**src/rtl/mdu_sequencer.sv**
```systemverilog
// mdu_sequencer: multi-cycle RV32M multiply/divide sequencer for EX.
// Runs a registered one-pass multiply or a 32-step restoring divide.
// Divide-by-zero and signed overflow complete without iterating.
// Ports:
//   clk, reset          rising-edge clock, sync active-high reset
//   start               EX holds a valid M-op (held while stalled)
//   funct3              M-op select (MUL..REMU)
//   operand_a/_b        rs1 / rs2 values
//   flush               kill the in-flight or requested op
//   stall               hold IF/ID/EX (combinational)
//   busy                sequencer not idle
//   result_valid        one-cycle completion pulse (registered)
//   result              registered result, held until next completion
module mdu_sequencer #(
    parameter int XLEN = 32
) (
    input  logic            clk,
    input  logic            reset,
    input  logic            start,
    input  logic [2:0]      funct3,
    input  logic [XLEN-1:0] operand_a,
    input  logic [XLEN-1:0] operand_b,
    input  logic            flush,
    output logic            stall,
    output logic            busy,
    output logic            result_valid,
    output logic [XLEN-1:0] result
);

    localparam int CW = $clog2(XLEN);

    typedef enum logic [1:0] {
        S_IDLE,
        S_MUL,
        S_DIV,
        S_DONE
    } state_t;

    state_t          state;
    logic [CW-1:0]   counter;
    logic [1:0]      op_kind;
    logic [XLEN-1:0] op_a;
    logic [XLEN-1:0] op_b;
    logic [XLEN-1:0] rem_q;
    logic [XLEN-1:0] quo_q;
    logic [XLEN-1:0] div_q;
    logic            neg_q;
    logic            neg_r;

    // ---- request decode (IDLE) ----
    logic            in_signed;
    logic            in_rem;
    logic            b_zero;
    logic            in_ovf;
    logic [XLEN-1:0] a_abs;
    logic [XLEN-1:0] b_abs;
    logic [XLEN-1:0] special_res;

    always_comb begin
        in_signed = ~funct3[0];
        in_rem    = funct3[1];
        b_zero    = (operand_b == '0);
        in_ovf    = in_signed
                  & (operand_a == {1'b1, {(XLEN-1){1'b0}}})
                  & (&operand_b);
        a_abs     = (in_signed & operand_a[XLEN-1])
                  ? -operand_a : operand_a;
        b_abs     = (in_signed & operand_b[XLEN-1])
                  ? -operand_b : operand_b;
        special_res = '0;
        if (b_zero)
            special_res = in_rem ? operand_a : '1;
        else
            special_res = in_rem ? '0 : {1'b1, {(XLEN-1){1'b0}}};
    end

    // ---- multiply ----
    // Operands are sign/zero extended to full product width so a plain
    // unsigned multiply yields the correct low 2*XLEN bits of the
    // 33x33 signed/unsigned product.
    logic                a_sx;
    logic                b_sx;
    logic [2*XLEN-1:0]   a_ext;
    logic [2*XLEN-1:0]   b_ext;
    logic [2*XLEN-1:0]   prod;
    logic [XLEN-1:0]     mul_res;

    always_comb begin
        a_sx    = ~(op_kind[1] & op_kind[0]);
        b_sx    = ~op_kind[1];
        a_ext   = {{XLEN{a_sx & op_a[XLEN-1]}}, op_a};
        b_ext   = {{XLEN{b_sx & op_b[XLEN-1]}}, op_b};
        prod    = a_ext * b_ext;
        mul_res = (op_kind == 2'b00)
                ? prod[XLEN-1:0]
                : prod[2*XLEN-1:XLEN];
    end

    // ---- restoring divide step ----
    // The shifted remainder is XLEN+1 bits wide; its top bit (rem_top)
    // set means it certainly exceeds the divisor, and the low XLEN bits
    // of the trial difference are then still the true remainder.
    logic            rem_top;
    logic [XLEN-1:0] rem_sh;
    logic [XLEN:0]   trial;
    logic            take;
    logic [XLEN-1:0] rem_nx;
    logic [XLEN-1:0] quo_nx;
    logic [XLEN-1:0] q_fix;
    logic [XLEN-1:0] r_fix;
    logic [XLEN-1:0] div_res;

    always_comb begin
        rem_top = rem_q[XLEN-1];
        rem_sh  = {rem_q[XLEN-2:0], quo_q[XLEN-1]};
        trial   = {1'b0, rem_sh} - {1'b0, div_q};
        take    = rem_top | ~trial[XLEN];
        rem_nx  = take ? trial[XLEN-1:0] : rem_sh;
        quo_nx  = {quo_q[XLEN-2:0], take};
        q_fix   = neg_q ? -quo_nx : quo_nx;
        r_fix   = neg_r ? -rem_nx : rem_nx;
        div_res = op_kind[1] ? r_fix : q_fix;
    end

    // ---- control outputs ----
    always_comb begin
        stall = ((state == S_IDLE) & start & ~flush)
              | (state == S_MUL)
              | (state == S_DIV);
        busy  = (state != S_IDLE);
    end

    // ---- sequencer ----
    always_ff @(posedge clk) begin
        if (reset) begin
            state        <= S_IDLE;
            counter      <= '0;
            op_kind      <= '0;
            op_a         <= '0;
            op_b         <= '0;
            rem_q        <= '0;
            quo_q        <= '0;
            div_q        <= '0;
            neg_q        <= 1'b0;
            neg_r        <= 1'b0;
            result       <= '0;
            result_valid <= 1'b0;
        end else begin
            result_valid <= 1'b0;
            case (state)
                S_IDLE: begin
                    if (start && !flush) begin
                        op_kind <= funct3[1:0];
                        op_a    <= operand_a;
                        op_b    <= operand_b;
                        neg_q   <= funct3[2] & in_signed
                                 & (operand_a[XLEN-1]
                                    ^ operand_b[XLEN-1]);
                        neg_r   <= funct3[2] & in_signed
                                 & operand_a[XLEN-1];
                        if (!funct3[2]) begin
                            state <= S_MUL;
                        end else if (b_zero || in_ovf) begin
                            result       <= special_res;
                            result_valid <= 1'b1;
                            state        <= S_DONE;
                        end else begin
                            counter <= CW'(XLEN - 1);
                            rem_q   <= '0;
                            quo_q   <= a_abs;
                            div_q   <= b_abs;
                            state   <= S_DIV;
                        end
                    end
                end
                S_MUL: begin
                    if (flush) begin
                        state <= S_IDLE;
                    end else begin
                        result       <= mul_res;
                        result_valid <= 1'b1;
                        state        <= S_DONE;
                    end
                end
                S_DIV: begin
                    if (flush) begin
                        state <= S_IDLE;
                    end else begin
                        rem_q   <= rem_nx;
                        quo_q   <= quo_nx;
                        counter <= counter - 1'b1;
                        if (counter == '0) begin
                            result       <= div_res;
                            result_valid <= 1'b1;
                            state        <= S_DONE;
                        end
                    end
                end
                // The pipeline advances here; any start seen now
                // belongs to the next instruction.
                S_DONE: state <= S_IDLE;
                default: state <= S_IDLE;
            endcase
        end
    end

endmodule

```
**config.mk**
```make
export PLATFORM = asap7
export DESIGN_NAME = mdu_sequencer
export DESIGN_NICKNAME = d
export VERILOG_FILES = /design/src/rtl/mdu_sequencer.sv
export SDC_FILE = /design/constraint.sdc
export NUM_CORES = 2
export LEC_CHECK = 0
export CORE_ASPECT_RATIO = 0.9
export CORE_MARGIN = 2
export CORE_UTILIZATION = 45
export CORNER = TC
export CTS_CLUSTER_DIAMETER = 15
export DETAILED_ROUTE_END_ITERATION = 12
export DONT_BUFFER_PORTS = 1
export PLACE_DENSITY = 0.7
export SYNTH_ARGS = -nofsm -noshare
export SYNTH_HDL_FRONTEND = slang
export SYNTH_SLANG_ARGS = --single-unit
```
**constraint.sdc**
```tcl
# times in ps, capacitances in fF
create_clock -name clk -period 1280 [get_ports clk]
set_input_delay 128 -clock clk [delete_from_list [all_inputs] [get_ports clk]]
set_output_delay 128 -clock clk [all_outputs]
set_load 1 [all_outputs]
```
==> out/qor.txt <==
Gpl congestion: 0.621
Min-Delay Endpoint: rem_q[14]
Area enclosed by the die boundary: 2040 µm²
Pin slew with the least headroom to its limit: 275 ps
Start of the worst register-to-register path: op_b[2]
Length in cells of the worst reg-to-reg path: 33
Wirelength, routed: 19000 µm
Dominant combinational cell family by area after synthesis: adder cells
Clock tree from TritonCTS: done
Max incr delay on CP: 103 ps
DRT Pass-1 Iters: 4
Worst-Skew Late Latency: 75 ps
Number of buffers inserted during clock tree synthesis: 14
Via Count: 54400
Syn. warnings: 1
Worst Path Arrival: 1307 ps
Die X: 47.4 µm
HPWL Detailed: 15500 µm
Max transition margin: 0.139
Async set-reset flop share out of synthesis: 0
M3 layer wire length in the routed design: 9340 µm
Io pins: 106
Post-CTS Hold Buffers: 0
Type of the worst setup path: flip-flop to flip-flop
Maximum frequency from static timing analysis: 0.809 GHz
Sequential cell area fraction in the yosys report: 0.0779
Crit Path Max Fanout: 17
Detailed-routing wirelength on M2: 6330 µm
Predominant post-synthesis flop cell: DFFHQNx1
Final slew viol count: 0
Simple-gate portion of the synthesized area: 0.232
VDD IR max: 0.00203 V
Synthesized instance count: 7072
Critical Path Start Type: flip-flop
Per-instance average area after synthesis: 0.108 µm²
CTS Root Buffer Type: BUFx16f
Number of H-tree levels: 1
Switching Fraction: 0.502
Most frequent cell on the critical path: FAx1
Synthesized Nets: 8165
M4 wire len: 2790 µm
Global router's overall resource usage: 0.111
Number of nets in the layout: 7928
Number of global-route vias before repair: 51100
Setup repair after global routing missed its margin: false
Number of buffer cells added on primary ports: 0
Adder and majority gate portion of the synthesized area: 0.302
Initial Utilization: 0.453
First-pass GRT wire length: 29100 µm
Setup slack of the most critical reg-to-reg path: 44 ps
Share of the synthesized area in compound gates (AO/OA/AOI/OAI): 0.114
Synth area leaders: FAx1 27%, NOR2x1 12%, INVx1 11%
Critical Path End Type: flip-flop
Area taken by multi-input logic gates: 591 µm²
Synthesis-stage register bit count: 204
Internal portion of total power: 947 µW
Worst flop-to-flop path endpoint: result[30]
Minimum period implied by the final worst setup slack: 1236 ps
Total standard cell area after synthesis: 763 µm²
Cell type of the slowest stage on the worst timing path: DFFHQNx2
Antenna-violating nets left: 0
Required time reported for the critical path endpoint: 1351 ps
Number of diodes: 0
Seq. cell area: 60.4 µm²
Area share of xor/xnor cells in the synthesized design: 0.126
Placed inst area: 760 µm²
Largest net degree at the start of global routing: 89
Clock edge transition at the registers on the reported setup and hold paths: 22 ps
Library cells used by synthesis: 39
Final-report setup violation count: 0
Synth area leader: FAx1
Total power divided by cell area: 2470 nW/µm²
Vias per std cell: 7.56
Number of hold-slack violations in the final timing report: 0
Fin Clk Skew: 6.90 ps
CORE AREA: 1680 µm²
Final instance area: 769 µm²
Cell depth of the worst hold path: 1
Number of DRC violations after detailed routing: 0
Status: finished, final reports clean
Chip Height: 43.1 µm
Top cell type's share of synthesized area: 0.273
Floorplan row count: 144
Average wire per cell in the routed design: 2.64 µm
Net switching power: 954 µW
Area delta synth->final: 0.802%
Worst Hold Class: primary input to flip-flop
CTS max path bufs: 3
Share of total power in combinational logic: 0.761
Crit share post-route: 0.966
Overflow left after global routing: 0
Part of the power in the clock network: 0.110
Filler cells: 8118
Launch instance of the worst min-delay path: reset
Total design power: 1.90 mW
Number of clock sinks seen by CTS: 204
Leakage component of the power: 712 nW
Share of final-layout standard cells stronger than drive strength 1: 0.271
Final-layout setup total negative slack: 0 ps
Flop pwr share: 0.128
1st-iter DRT viols: 1165
Number of maximum-capacitance violations: 0
-- Yosys cell counts, drive strengths merged (9+ instances only) --
library cell and count:
INV 1893, FA 1022, NOR2 1006, BUF 417, XNOR2 352, NAND2 252
XOR2 246, OR2 239, OA211 212, DFFHQN 204, AND2 192, OA21 177
AO21 176, MAJ 169, OR3 123, AND3 104, OAI21 53, AOI211 41
AOI21 34, OR4 32, AND4 30, OAI22 24, AO32 13, AND5 11
AO221 9, OR5 9
-- critical path, delay by kind of cell, from the launching register on --
family | cells | cell delay, ps
compound gates | 7 | 185
flops | 1 | 103
buf+inv | 6 | 128
fa+ha+maj | 10 | 460
xor+xnor | 2 | 70
simple gates | 8 | 278
-- state kept, by name, indices dropped and copies added (netlist names), 2 cells and up --
name     count
counter      5
quo_q       32
state        2
op_b        32
result      32
div_q       32
rem_q       32
op_a        32
op_kind      2
-- metal layers --
| metal | track usage | up-vias | share of wire |
|---|---|---|---|
| M7 | 0.000190 | - | 0.00016 |
| M6 | 0.000119 | 4 | 0.00042 |
| M5 | 0.0177 | 15 | 0.030 |
| M4 | 0.0311 | 357 | 0.15 |
| M3 | 0.226 | 4478 | 0.49 |
| M2 | 0.264 | 31500 | 0.33 |
| M1 | - | 18100 | - |
-- placed cells by master (no fill, tap or decap), drive strengths merged, types with 104 or more instances in the layout --
cell type  count
DFFHQN       204
OR2          239
AND3         104
AO21         176
FA          1022
MAJ          169
NOR2        1006
XOR2         246
AND2         192
OR3          123
INV         1896
NAND2        252
OA21         177
XNOR2        352
OA211        212
BUF          183
-- through the flow --
stage / cells / hold slack (ps) / worst slack [ps] / util
2_1_floorplan: 7072 / 56.4 / 56.1 / -
3_3_place_gp: 7168 / 59.3 / 43.9 / 0.451
3_5_place_dp: 7168 / 59.2 / 27.9 / 0.451
4_1_cts: 7192 / 50.8 / 22.5 / 0.456
5_1_grt: 7204 / 50.1 / 1.27 / 0.457
6_report: 7204 / 50.1 / 43.6 / 0.457
-- worst max path at each step --
stage	startpoint	to	slack, ps	depth (start not counted)
after floorplan	op_kind[1]	result[30]	56	32
final	op_b[2]	result[30]	44	33
after CTS	op_b[8]	result[30]	22	29
after detailed placement	op_b[8]	result[30]	28	29
after global routing	op_b[1]	result[30]	1	33
after global placement	op_b[8]	result[30]	44	29
-- cell families after synthesis --
| kind of cell | after synthesis |
|---|---|
| AO/OA/AOI/OAI | 766 |
| XOR/XNOR | 598 |
| adder cells (fa/ha/maj) | 1191 |
| buffers and inverters | 2310 |
| flip-flops | 204 |
| AND/OR/NAND/NOR | 2003 |
-- power by group through the flow --
stage	Sequential, mW	Clock, mW	Combinational (mW)
2_1_floorplan	0.220	0	1.28
3_3_place_gp	0.251	0	1.42
3_5_place_dp	0.251	0	1.42
4_1_cts	0.245	0.209	1.43
5_1_grt	0.245	0.215	1.50
6_report	0.244	0.209	1.45
-- timing repair --
action	in CTS	in global routing
resized for setup	0	1
endpoints found under the setup margin	0	4
setup buffers	0	12
-- cell type report --
cell class / count / area share
sequential: 204 / 0.0785
multi-input combinational: 4558 / 0.768
clock inverter: 5 / 0.00119
tap: 361 / 0.0137
clock buffer: 19 / 0.00927
inverter: 1893 / 0.108
timing repair buffer: 164 / 0.0221
No activity file was read; power rests on OpenSTA's default activity.
